[src/rtl/kypd_pkg.sv]
// kypd_pkg: shared constants and types for the keypad-to-UART bridge.
//   KEYMAP   - ASCII byte sent for each key index k = {row,col}
//   uart_state_t - 8N1 transmitter states
//   BIT_DIV / DWELL - defaults for the 12 MHz / 9600 baud / 1 kHz scan build
//   cnt_w()  - counter width helper that never returns zero
package kypd_pkg;

    localparam int CLK_HZ_DEF  = 12000000;
    localparam int BAUD_DEF    = 9600;
    localparam int SCAN_HZ_DEF = 1000;
    localparam int BIT_DIV     = CLK_HZ_DEF / BAUD_DEF;
    localparam int DWELL       = CLK_HZ_DEF / SCAN_HZ_DEF;

    typedef enum logic [1:0] {
        UART_IDLE,
        UART_START,
        UART_DATA,
        UART_STOP
    } uart_state_t;

    // Row-major legend: r0 "123A", r1 "456B", r2 "789C", r3 "0FED"
    localparam logic [7:0] KEYMAP [16] = '{
        8'h31, 8'h32, 8'h33, 8'h41,
        8'h34, 8'h35, 8'h36, 8'h42,
        8'h37, 8'h38, 8'h39, 8'h43,
        8'h30, 8'h46, 8'h45, 8'h44
    };

    function automatic int cnt_w(input int limit);
        return (limit > 1) ? $clog2(limit) : 1;
    endfunction

endpackage

[src/rtl/pmod_kypd_tx_uart.sv]
// uart_tx: reusable 8N1 serial transmitter.
//   CLK, RST_N - clock, async active-low reset
//   start      - launch a frame with data (accepted only while idle)
//   data[7:0]  - byte to send, LSB first
//   TX         - serial line, idle high
//   busy       - high for the whole 10*BIT_DIV-cycle frame
module uart_tx
    import kypd_pkg::*;
#(
    parameter int BIT_DIV = kypd_pkg::BIT_DIV
) (
    input  logic       CLK,
    input  logic       RST_N,
    input  logic       start,
    input  logic [7:0] data,
    output logic       TX,
    output logic       busy
);

    localparam int CW = cnt_w(BIT_DIV);

    uart_state_t   state, state_n;
    logic [CW-1:0] cnt, cnt_n;
    logic [2:0]    bit_idx, bit_idx_n;
    logic [7:0]    shreg, shreg_n;
    logic          bit_end;

    assign bit_end = (cnt == CW'(BIT_DIV - 1));

    always_ff @(posedge CLK or negedge RST_N) begin
        if (!RST_N) begin
            state   <= UART_IDLE;
            cnt     <= '0;
            bit_idx <= '0;
            shreg   <= '0;
        end else begin
            state   <= state_n;
            cnt     <= cnt_n;
            bit_idx <= bit_idx_n;
            shreg   <= shreg_n;
        end
    end

    always_comb begin
        state_n   = state;
        cnt_n     = cnt;
        bit_idx_n = bit_idx;
        shreg_n   = shreg;
        TX        = 1'b1;
        busy      = (state != UART_IDLE);
        case (state)
            UART_IDLE: begin
                if (start) begin
                    state_n = UART_START;
                    cnt_n   = '0;
                    shreg_n = data;
                end
            end
            UART_START: begin
                TX = 1'b0;
                if (bit_end) begin
                    cnt_n     = '0;
                    bit_idx_n = '0;
                    state_n   = UART_DATA;
                end else begin
                    cnt_n = cnt + 1'b1;
                end
            end
            UART_DATA: begin
                TX = shreg[0];
                if (bit_end) begin
                    cnt_n     = '0;
                    shreg_n   = shreg >> 1;
                    bit_idx_n = bit_idx + 3'd1;
                    if (bit_idx == 3'd7) state_n = UART_STOP;
                end else begin
                    cnt_n = cnt + 1'b1;
                end
            end
            UART_STOP: begin
                if (bit_end) begin
                    cnt_n   = '0;
                    state_n = UART_IDLE;
                end else begin
                    cnt_n = cnt + 1'b1;
                end
            end
            default: state_n = UART_IDLE;
        endcase
    end

endmodule

[src/rtl/pmod_kypd_tx.sv]
// pmod_kypd_tx: scans a 4x4 Pmod keypad, debounces it, and sends one ASCII
// byte over UART for every new key press.
//   CLK, RST_N - clock, async active-low reset
//   COL[3:0]   - column drive, active low, one column low at a time
//   ROW[3:0]   - row sense, active low, asynchronous
//   TX         - UART 8N1 serial out
//   KEYS[15:0] - debounced key-down mask, bit k = {row,col}
//   TX_BUSY    - UART frame in progress
module pmod_kypd_tx
    import kypd_pkg::*;
#(
    parameter int CLK_HZ     = 12000000,
    parameter int BAUD       = 9600,
    parameter int SCAN_HZ    = 1000,
    parameter int DEB_SWEEPS = 4
) (
    input  logic        CLK,
    input  logic        RST_N,
    output logic [3:0]  COL,
    input  logic [3:0]  ROW,
    output logic        TX,
    output logic [15:0] KEYS,
    output logic        TX_BUSY
);

    localparam int BDIV      = CLK_HZ / BAUD;
    localparam int DWELL_CYC = CLK_HZ / SCAN_HZ;
    localparam int DCW       = cnt_w(DWELL_CYC);
    localparam int SCW       = cnt_w(DEB_SWEEPS);

    logic [3:0]     row_s1, row_s2;
    logic [DCW-1:0] dwell_cnt;
    logic [1:0]     col_idx;
    logic [15:0]    snap, snap_new, prev_snap, pending, rise, pend_clr;
    logic [SCW-1:0] stable_cnt, stable_nxt;
    logic           dwell_end, sweep_end, keys_load;
    logic           launch, uart_busy;
    logic [7:0]     launch_byte;

    assign COL       = ~(4'b0001 << col_idx);
    assign dwell_end = (dwell_cnt == DCW'(DWELL_CYC - 1));
    assign sweep_end = dwell_end && (col_idx == 2'd3);

    // Current column's rows merged into the snapshot; only committed on dwell_end.
    always_comb begin
        snap_new = snap;
        for (int r = 0; r < 4; r++)
            snap_new[{r[1:0], col_idx}] = ~row_s2[r];
    end

    // Count of consecutive identical sweeps, saturating at the accept threshold.
    always_comb begin
        stable_nxt = '0;
        if (snap_new == prev_snap)
            stable_nxt = (stable_cnt == SCW'(DEB_SWEEPS - 1)) ? stable_cnt : stable_cnt + 1'b1;
    end

    assign keys_load = sweep_end && (stable_nxt == SCW'(DEB_SWEEPS - 1));
    assign rise      = keys_load ? (snap_new & ~KEYS) : 16'h0000;

    // Lowest pending index wins; descending loop so the last hit is the lowest.
    always_comb begin
        pend_clr    = '0;
        launch      = 1'b0;
        launch_byte = KEYMAP[0];
        if (!uart_busy && pending != 16'h0000) begin
            launch = 1'b1;
            for (int k = 15; k >= 0; k--) begin
                if (pending[k]) begin
                    pend_clr    = 16'd1 << k;
                    launch_byte = KEYMAP[k];
                end
            end
        end
    end

    always_ff @(posedge CLK or negedge RST_N) begin
        if (!RST_N) begin
            row_s1     <= 4'hF;
            row_s2     <= 4'hF;
            dwell_cnt  <= '0;
            col_idx    <= '0;
            snap       <= '0;
            prev_snap  <= '0;
            stable_cnt <= '0;
            KEYS       <= '0;
            pending    <= '0;
        end else begin
            row_s1 <= ROW;
            row_s2 <= row_s1;
            if (dwell_end) begin
                dwell_cnt <= '0;
                col_idx   <= col_idx + 2'd1;
                snap      <= snap_new;
            end else begin
                dwell_cnt <= dwell_cnt + 1'b1;
            end
            if (sweep_end) begin
                prev_snap  <= snap_new;
                stable_cnt <= stable_nxt;
            end
            if (keys_load) KEYS <= snap_new;
            // A new press landing on the bit being dispatched keeps it pending.
            pending <= (pending & ~pend_clr) | rise;
        end
    end

    uart_tx #(.BIT_DIV(BDIV)) u_uart (
        .CLK   (CLK),
        .RST_N (RST_N),
        .start (launch),
        .data  (launch_byte),
        .TX    (TX),
        .busy  (uart_busy)
    );

    assign TX_BUSY = uart_busy;

endmodule

[config.mk]
export PLATFORM = ihp-sg13g2
export DESIGN_NAME = pmod_kypd_tx
export DESIGN_NICKNAME = d
export VERILOG_FILES = /design/src/rtl/kypd_pkg.sv /design/src/rtl/pmod_kypd_tx_uart.sv /design/src/rtl/pmod_kypd_tx.sv
export SDC_FILE = /design/constraint.sdc
export NUM_CORES = 1
export LEC_CHECK = 0
export BUFFER_PORTS_ARGS = -buffer_cell sg13g2_buf_2
export CAP_MARGIN = 20
export CORE_MARGIN = 20
export CORE_UTILIZATION = 60
export CTS_CLUSTER_DIAMETER = 200
export DETAILED_ROUTE_END_ITERATION = 12
export GPL_ROUTABILITY_DRIVEN = 1
export PLACE_DENSITY = 0.9
export SYNTH_ARGS = -nofsm -noshare
export SYNTH_HDL_FRONTEND = slang
export SYNTH_SLANG_ARGS = --single-unit
[constraint.sdc]
create_clock -name CLK -period 4.6 [get_ports CLK]
set_clock_uncertainty 0.05 [all_clocks]
set_input_delay 0.23 -clock CLK [delete_from_list [all_inputs] [get_ports CLK]]
set_output_delay 0.23 -clock CLK [all_outputs]
set_load 0.005 [all_outputs]
==> results of run 1 <==
sequential cells by signal, indices dropped and copies added (netlist names):
name	cells
u_uart.cnt	11
u_uart.state	2
prev_snap	16
KEYS	16
col_idx	2
snap	16
pending	16
row_s2	4
stable_cnt	2
row_s1	4
u_uart.bit_idx	3
dwell_cnt	14
u_uart.shreg	7
power groups by stage:
stage | sequential (mW) | combinational [mW] | clock, mW
floorplan | 1.34 | 0.0103 | 0
global placement | 1.34 | 0.0279 | 0
detailed placement | 1.34 | 0.0290 | 0
CTS | 1.33 | 0.0317 | 0.838
global route | 1.33 | 0.0347 | 0.896
finish | 1.33 | 0.0320 | 0.830
critical path, cell delays in order (launching register included):
cell and delay [ns]:
dfrbpq_1 0.20, buf_1 0.15, buf_1 0.16, nand2b_1 0.17, buf_1 0.18, mux2_1 0.16
a221oi_1 0.10, o21ai_1 0.09, nor4_2 0.17, nand4_1 0.48, buf_1 0.25, buf_1 0.17
buf_1 0.19, mux2_1 0.18
what timing repair did:
action	CTS	global route
hold endpoints to repair	7	0
hold buffers	5	0
setup endpoints to repair	0	0
through the flow:
stage	hold WS [ns]	instances	setup WS (ns)
6_report	0.144	678	1.79
2_1_floorplan	0.134	574	3.01
3_5_place_dp	0.134	609	1.87
5_1_grt	0.147	678	1.62
4_1_cts	0.144	678	1.85
3_3_place_gp	0.134	609	2.03
cell usage after synthesis, drive strengths merged:
cell type and n:
inv 27, nor4 6, nand3b 6, dfrbpq 113
a21oi 20, nor2 44, xnor2 21, or4 1
nand3 17, and4 2, nand4 8, a221oi 5
o21ai 84, buf 35, a22oi 6, nor2b 4
or3 2, and2 7, xor2 13, and3 1
nand2b 32, or2 8, mux2 52, nor3 12
a21o 5, nand2 43
cell families after synthesis:
| kind of cell | after synthesis | synth area share |
|---|---|---|
| buffers and inverters | 62 | 0.0528 |
| XOR/XNOR | 34 | 0.0477 |
| AO/OA/AOI/OAI | 120 | 0.111 |
| flip-flops | 113 | 0.535 |
| AND/OR/NAND/NOR | 193 | 0.163 |
| multiplexers | 52 | 0.0913 |
worst max-delay path by stage:
stage | start | slack [ns] | end
after floorplan | col_idx[0] | 3.01 | KEYS[5]
final | col_idx[1] | 1.79 | KEYS[9]
after detailed placement | col_idx[1] | 1.87 | KEYS[9]
after CTS | col_idx[1] | 1.85 | KEYS[9]
after global routing | col_idx[1] | 1.62 | KEYS[9]
after global placement | col_idx[1] | 2.03 | KEYS[12]
layout make-up:
cell class	instances	area, um^2	area share
Clock buffer	49	856	0.0743
Sequential cell	113	5540	0.480
Clock inverter	15	81.6	0.00708
Inverter	27	147	0.0127
Multi-Input combinational cell	399	4270	0.370
Timing Repair Buffer	75	639	0.0554
metal layers:
metal,track usage,share of wire,vias up,wire (um)
Metal3,0.116,0.39,188,6860
Metal2,0.230,0.56,2081,9810
Metal4,0.00346,0.053,0,939
Metal5,0,0,-,0
Metal1,-,-,2254,-
==> results.yml, run 1 <==
cts:
  cts-root-buf: "buf_4"
  cts_tree: "done"
  postCtsSetupRepairBufs: 0
  clk_latency_ns: 0.43
  path_clk_slew_ns: 0.04
  clockBufferDepth: 3
  numCtsBuffers: 49
  clock_sinks: 113
  htreeDepth: 5
  post_cts_resized: 0
route:
  drt_pass1_iterations: 4
  wl_per_cell_um: 26.0
  vias: 4523
  remaining_drc_errors: 0
  ant_nets: 0
  drt_iter0_drc: 305
  vias_per_cell: 6.67
  drt_wl_total_um: 17600
power_and_ir_drop:
  power.total_mw: 2.19
  p_leak_nw: 408
  p_int_mw: 1.86
  vdd_drop_max_mv: 4.38
  seqPwrFrac: 0.606
  power_density_nw_per_um2: 190
  clkPwrFrac: 0.379
  p_sw_frac: 0.150
  switching_power_mw: 0.328
  combPwrFrac: 0.015
floorplan:
  nWellTaps: 0
  die_w_um: 171
  die_y_um: 171
  num_rows: 34
  die-area_um2: 29400
  ios: 28
  start_util: 0.615
  fp.coreArea_um2: 16800
setup_path:
  cp.arrival_ns: 3.07
  worst_setup_path_start_kind: "flip-flop"
  rr_startpoint: "col_idx[1]"
  cp_max_fo: 8
  required_ns: 4.86
  setup.worst_path.end_class: "flip-flop"
  rr_worst_depth: 13
  crit_type: "flip-flop to flip-flop"
  r2r_slack_ns: 1.79
  timing.rr.end: "KEYS[9]"
global_routing:
  grt_overflow_total: 0
  grt_max_degree: 17
  grt_use_total: 0.0839
  grt_pass1_wl_um: 28000
  first_global_vias: 4350
  antenna_found_initial: 0
synth:
  seq_area_frac_synth: 0.535
  synth_top_cell_by_area: "dfrbpq_1"
  ys_types: 33
  syn_area_per_cell_um2: 18.0
  yosys_warnings: 1
  syn_nets: 580
  synthCells: 574
  netlist_area_um2: 10400
  synth_seq_cells: 113
  synth_top_area_share: 0.535
  ys_top_cells_by_area: "dfrbpq_1 53%, mux2_1 8.9%, o21ai_1 7.4%"
final_layout:
  drive_above_1_share: 0.118
  n_antenna_cell: 0
  postLayoutCoreUtil: 0.685
  layout_common_cells: "113 x dfrbpq_1, 84 x o21ai_1, 51 x mux2_1"
  final_common_cell: "dfrbpq_1"
  area_delta_synth_final_pct: 11.4
  nets: 671
  fillCellCount: 749
  design_area_um2: 11500
sta:
  finalHoldViolations: 0
  setup_viol: 0
  rsz0062_at_grt: "no"
  final.period_utilization: 0.611
  slew_viol_final: 0
  fanout_violations: 1
  tightest_slew_ns: 0.503
  tns_ns: 0
  relSlewSlack: 0.799
  fmax_mhz: 356
  period_needed_ns: 2.81
run:
  drv_cap: 0
hold_path:
  holdCritPathClass: "flip-flop to flip-flop"
  hold_end: "row_s2[1]"
  min_from: "row_s1[1]"
  min_path_cells: 0
run_status:
  status: "complete, but fails checks"
  failed_checks: "max-fanout violations"
place:
  portBuffers: 27
  place_congestion: 0.488
  hpwl_um: 12700
  post_dp_cell_area_um2: 10500
Note: power is estimated with default switching activity, not from simulation.
==> inputs of run 2 (changes only) <==
- CORE_UTILIZATION: 60 -> 55
- PLACE_DENSITY: 0.9 -> 0.87
- clock period: 4.6 -> 2.3 ns (I/O delays scaled with it)
==> run 2 against run 1 <==
The flow still finishes with violations (max-fanout violations). Largest cell class unchanged. Combinational power rose by 100%. Final cell count up 0.59%. Die area increased by 6.9%. First-iteration DRC count increased by 20%. Via count increased by 0.24%. Flip-flop and latch count stayed put. Sequential power up 99%. Utilization down 4.5 points. Global-route usage fell by 0.53 points.
==> results.yml, run 2 (synthesis gave the netlist of run 1 again) <==
sta:
  fanout_violations: 1
  finalHoldViolations: 0
  slew_viol_final: 0
  relSlewSlack: 0.802
  period_needed_ns: 2.14
  setup_viol: 0
  rsz0062_at_grt: "no"
  tns_ns: 0
  tightest_slew_ns: 0.495
  final.period_utilization: 0.932
  fmax_mhz: 467
route:
  drt_iter0_drc: 367
  vias: 4534
  drt_pass1_iterations: 4
  drt_wl_total_um: 17900
  wl_per_cell_um: 26.3
  remaining_drc_errors: 0
  ant_nets: 0
  vias_per_cell: 6.65
power_and_ir_drop:
  power_density_nw_per_um2: 378
  seqPwrFrac: 0.607
  clkPwrFrac: 0.379
  p_sw_frac: 0.150
  p_int_mw: 3.72
  vdd_drop_max_mv: 5.40
  p_leak_nw: 481
  switching_power_mw: 0.656
  combPwrFrac: 0.015
final_layout:
  drive_above_1_share: 0.123
  area_delta_synth_final_pct: 11.8
  nets: 675
  n_antenna_cell: 0
  layout_common_cells: "113 x dfrbpq_1, 84 x o21ai_1, 51 x mux2_1"
  fillCellCount: 855
  final_common_cell: "dfrbpq_1"
  design_area_um2: 11600
cts:
  clk_latency_ns: 0.42
  htreeDepth: 5
  post_cts_resized: 0
  cts_tree: "done"
  clock_sinks: 113
  numCtsBuffers: 49
  path_clk_slew_ns: 0.04
  cts-root-buf: "buf_4"
  clockBufferDepth: 3
global_routing:
  grt_use_total: 0.0785
  grt_pass1_wl_um: 28700
  antenna_found_initial: 0
  grt_max_degree: 17
  first_global_vias: 4462
  grt_overflow_total: 0
hold_path:
  holdCritPathClass: "input port to flip-flop"
setup_path:
  crit_type: "flip-flop to flip-flop"
  worst_setup_path_start_kind: "flip-flop"
  cp_max_fo: 8
  cp.arrival_ns: 2.39
  required_ns: 2.55
  setup.worst_path.end_class: "flip-flop"
floorplan:
  die-area_um2: 31400
  ios: 28
  num_rows: 35
  die_w_um: 177
  fp.coreArea_um2: 18100
  start_util: 0.572
  die_y_um: 177
  nWellTaps: 0
place:
  place_congestion: 0.483
  hpwl_um: 13100
  portBuffers: 27
  post_dp_cell_area_um2: 10600
run_status:
  status: "complete, but fails checks"
  failed_checks: "max-fanout violations"
run:
  drv_cap: 0
run 2: cell types whose count changed in the layout (fill, tap and decap cells not counted):
cell	previous run	this run
buf_4	33	34
buf_2	27	30
run 2: repair_timing:
action                                 CTS  global route
hold buffers                             5             0
setup buffers                            0             0
endpoints found under the hold margin    7             0
run 2: layout make-up:
cell class / count / area (um^2) / share of cell area
Clock buffer: 49 / 856 / 0.0740
Sequential cell: 113 / 5540 / 0.478
Multi-Input combinational cell: 399 / 4270 / 0.369
Timing Repair Buffer: 79 / 680 / 0.0588
Inverter: 27 / 147 / 0.0127
Clock inverter: 15 / 81.6 / 0.00706
run 2: power by group through the flow:
stage          Clock, mW  Combinational (mW)  Sequential [mW]
2_1_floorplan          0              0.0206             2.68
3_3_place_gp           0              0.0567             2.68
3_5_place_dp           0              0.0591             2.68
4_1_cts             1.67              0.0643             2.65
5_1_grt             1.78              0.0709             2.65
6_report            1.66              0.0643             2.65
run 2: final timing paths:
check	from	end	slack, ns	cells past startpoint
max	col_idx[0]	KEYS[0]	0.16	10
min	ROW[2]	row_s1[2]	0.11	3
max reg2reg	col_idx[0]	KEYS[0]	0.16	10
min reg2reg	row_s1[2]	row_s2[2]	0.14	0
max in group asynchronous	RST_N	prev_snap[12]	1.26	5
min in group asynchronous	RST_N	prev_snap[1]	0.23	2
run 2: metal layers:
layer   up-vias  GRT usage  routed length, um
Metal1     2262          -                  -
Metal2     2113      0.215               9850
Metal3      159      0.110               7150
Metal4        0    0.00219                930
Metal5        -          0                  0
run 2: critical path, stage by stage (launching register included):
cell and delay, ns:
dfrbpq_1 0.26, buf_2 0.17, nand2b_2 0.14, mux2_1 0.21, xnor2_1 0.11, nand4_1 0.17, nor4_2 0.22, nand4_1 0.20
buf_1 0.14, buf_1 0.17, mux2_1 0.18
run 2: metrics by stage:
stage	setup WS (ns)	utilization	hold WS, ns	power, mW	std cells
2_1_floorplan	0.709	-	0.116	2.70	574
3_3_place_gp	0.362	0.583	0.135	2.74	613
3_5_place_dp	0.257	0.583	0.134	2.74	613
4_1_cts	0.211	0.639	0.102	4.39	682
5_1_grt	0.0549	0.639	0.0913	4.50	682
6_report	0.157	0.639	0.112	4.38	682
==> inputs of run 3 (changes only) <==
--- a/config.mk
+++ b/config.mk
@@ -7,3 +7,3 @@
 export LEC_CHECK = 0
-export BUFFER_PORTS_ARGS = -buffer_cell sg13g2_buf_2
+export BUFFER_PORTS_ARGS = -buffer_cell sg13g2_buf_1
 export CAP_MARGIN = 20
@@ -14,3 +14,3 @@
 export GPL_ROUTABILITY_DRIVEN = 1
-export PLACE_DENSITY = 0.87
+export PLACE_DENSITY = 0.79
 export SYNTH_ARGS = -nofsm -noshare
==> constraint.sdc (replaced) <==
create_clock -name CLK -period 2.3 [get_ports CLK]
set_clock_uncertainty 0.05 [all_clocks]
set_input_delay 0.23 -clock CLK [delete_from_list [all_inputs] [get_ports CLK]]
set_output_delay 0.23 -clock CLK [all_outputs]
set_load 0.005 [all_outputs]
==> run 3 against run 2 <==
The run still ends with max-fanout violations unresolved. Combinational power decreased by 1%. Sequential share of layout area increased by 0.35 points. Clock power about the same. Utilization decreased by 0.46 points. Global-route usage decreased by 0.16 points. First-iteration DRC count decreased by 35%. Total power about the same. Sequential power about the same. Critical path type unchanged. Critical endpoint is now KEYS[13].
==> results.yml, run 3 (synthesis gave the netlist of run 1 again) <==
run_status:
  status: "complete, but fails checks"
  failed_checks: "max-fanout violations"
route:
  vias_per_cell: 6.52
  drt_wl_total_um: 17400
  ant_nets: 0
  drt-metal2-wl_um: 9480
  vias: 4434
  metal3WireLength_um: 7240
  drt_iter0_drc: 239
  wl_metal4_um: 690
  wl_per_cell_um: 25.6
  drt_pass1_iterations: 5
  remaining_drc_errors: 0
setup_path:
  cp_max_fo: 8
  worst_setup_path_start_kind: "flip-flop"
  setup.worst_path.end_class: "flip-flop"
  r2r_slack_ns: 0.22
  timing.rr.end: "KEYS[13]"
  rr_worst_depth: 8
  rr_startpoint: "col_idx[0]"
  startpoint: "col_idx[0]"
  required_ns: 2.55
  cp.arrival_ns: 2.33
  crit_type: "flip-flop to flip-flop"
  critPathCapture: "KEYS[13]"
cts:
  numCtsBuffers: 49
  post_cts_resized: 0
  htreeDepth: 5
  cts_tree: "done"
  cts-root-buf: "buf_4"
  path_clk_slew_ns: 0.04
  clk_latency_ns: 0.43
  clock_sinks: 113
  clockBufferDepth: 3
floorplan:
  die_y_um: 177
  die-area_um2: 31400
  die_w_um: 177
  num_rows: 35
  fp.coreArea_um2: 18100
  start_util: 0.572
  nWellTaps: 0
  ios: 28
final_layout:
  design_area_um2: 11500
  layout_common_cells: "113 x dfrbpq_1, 84 x o21ai_1, 72 x buf_1"
  final_common_cell: "dfrbpq_1"
  n_antenna_cell: 0
  nets: 673
  drive_above_1_share: 0.0794
  area_delta_synth_final_pct: 11.0
power_and_ir_drop:
  seqPwrFrac: 0.606
  p_sw_frac: 0.150
  switching_power_mw: 0.659
  p_leak_nw: 483
  combPwrFrac: 0.014
  power_density_nw_per_um2: 381
  clkPwrFrac: 0.379
  vdd_drop_max_mv: 3.39
  p_int_mw: 3.72
place:
  post_dp_cell_area_um2: 10500
  portBuffers: 27
  place_congestion: 0.489
  hpwl_um: 12500
sta:
  fmax_mhz: 481
  slew_viol_final: 0
  relSlewSlack: 0.854
  fanout_violations: 1
  period_needed_ns: 2.08
  final.period_utilization: 0.904
  tns_ns: 0
  setup_viol: 0
  tightest_slew_ns: 0.367
  rsz0062_at_grt: "no"
  finalHoldViolations: 0
global_routing:
  grt_max_degree: 17
  antenna_found_initial: 0
  grt_use_total: 0.0770
  grt_overflow_total: 0
  grt_pass1_wl_um: 27800
  first_global_vias: 4374
hold_path:
  holdCritPathClass: "input port to async pin"
run:
  drv_cap: 0
-- run 3: cell types whose count changed in the layout (fill, tap and decap cells not counted), sizes merged --
cell / before / now
buf: 123 / 122
dlygate4sd3: 5 / 4
-- run 3: per-stage QoR --
stage	util	total power [mW]	instances	hold WS (ns)	worst slack [ns]
after floorplan	-	2.70	574	0.134	0.709
after global placement	0.579	2.74	612	0.134	0.342
after detailed placement	0.579	2.74	612	0.134	0.287
after CTS	0.635	4.39	680	0.142	0.257
after global routing	0.635	4.50	680	0.138	0.0991
final	0.635	4.38	680	0.124	0.221
-- run 3: worst min path at each step --
stage               startpoint   endpoint  slack, ns
detailed placement   row_s1[2]  row_s2[2]       0.13
CTS                      RST_N   snap[12]       0.14
global route             RST_N   snap[12]       0.14
floorplan            row_s1[0]  row_s2[0]       0.13
finish                   RST_N   snap[12]       0.12
global placement     row_s1[2]  row_s2[2]       0.13
-- run 3: metal layers --
metal   track usage  vias up  share of wire
Metal5            0        -              0
Metal4            0        0          0.040
Metal3        0.112      127           0.42
Metal2        0.207     2053           0.54
Metal1            -     2254              -
-- run 3: critical path, stage by stage, from the launching register on --
cell	delay, ns
dfrbpq_1	0.25
nand2b_1	0.28
mux2_2	0.24
xnor2_1	0.09
nand3_1	0.12
nor4_2	0.20
nand4_1	0.30
buf_1	0.24
mux2_1	0.18
-- run 3: power groups by stage --
| stage | registers [mW] | clock network, mW | logic, mW |
|---|---|---|---|
| after CTS | 2.65 | 1.67 | 0.0638 |
| after global routing | 2.65 | 1.78 | 0.0697 |
| final | 2.65 | 1.66 | 0.0634 |
| after floorplan | 2.68 | 0 | 0.0206 |
| after detailed placement | 2.68 | 0 | 0.0591 |
| after global placement | 2.68 | 0 | 0.0575 |
-- run 3: timing repair --
item,CTS,global route
hold endpoints to repair,4,0
endpoints found under the setup margin,0,0
hold buffers,4,0
setup buffers,0,0
-- run 3: area by class of cell --
class                      count  area [um^2]
inverter                      27          147
sequential                   113         5540
fill                         870         6610
multi-input combinational    399         4270
clock buffer                  49          856
timing repair buffer          77          597
clock inverter                15         81.6
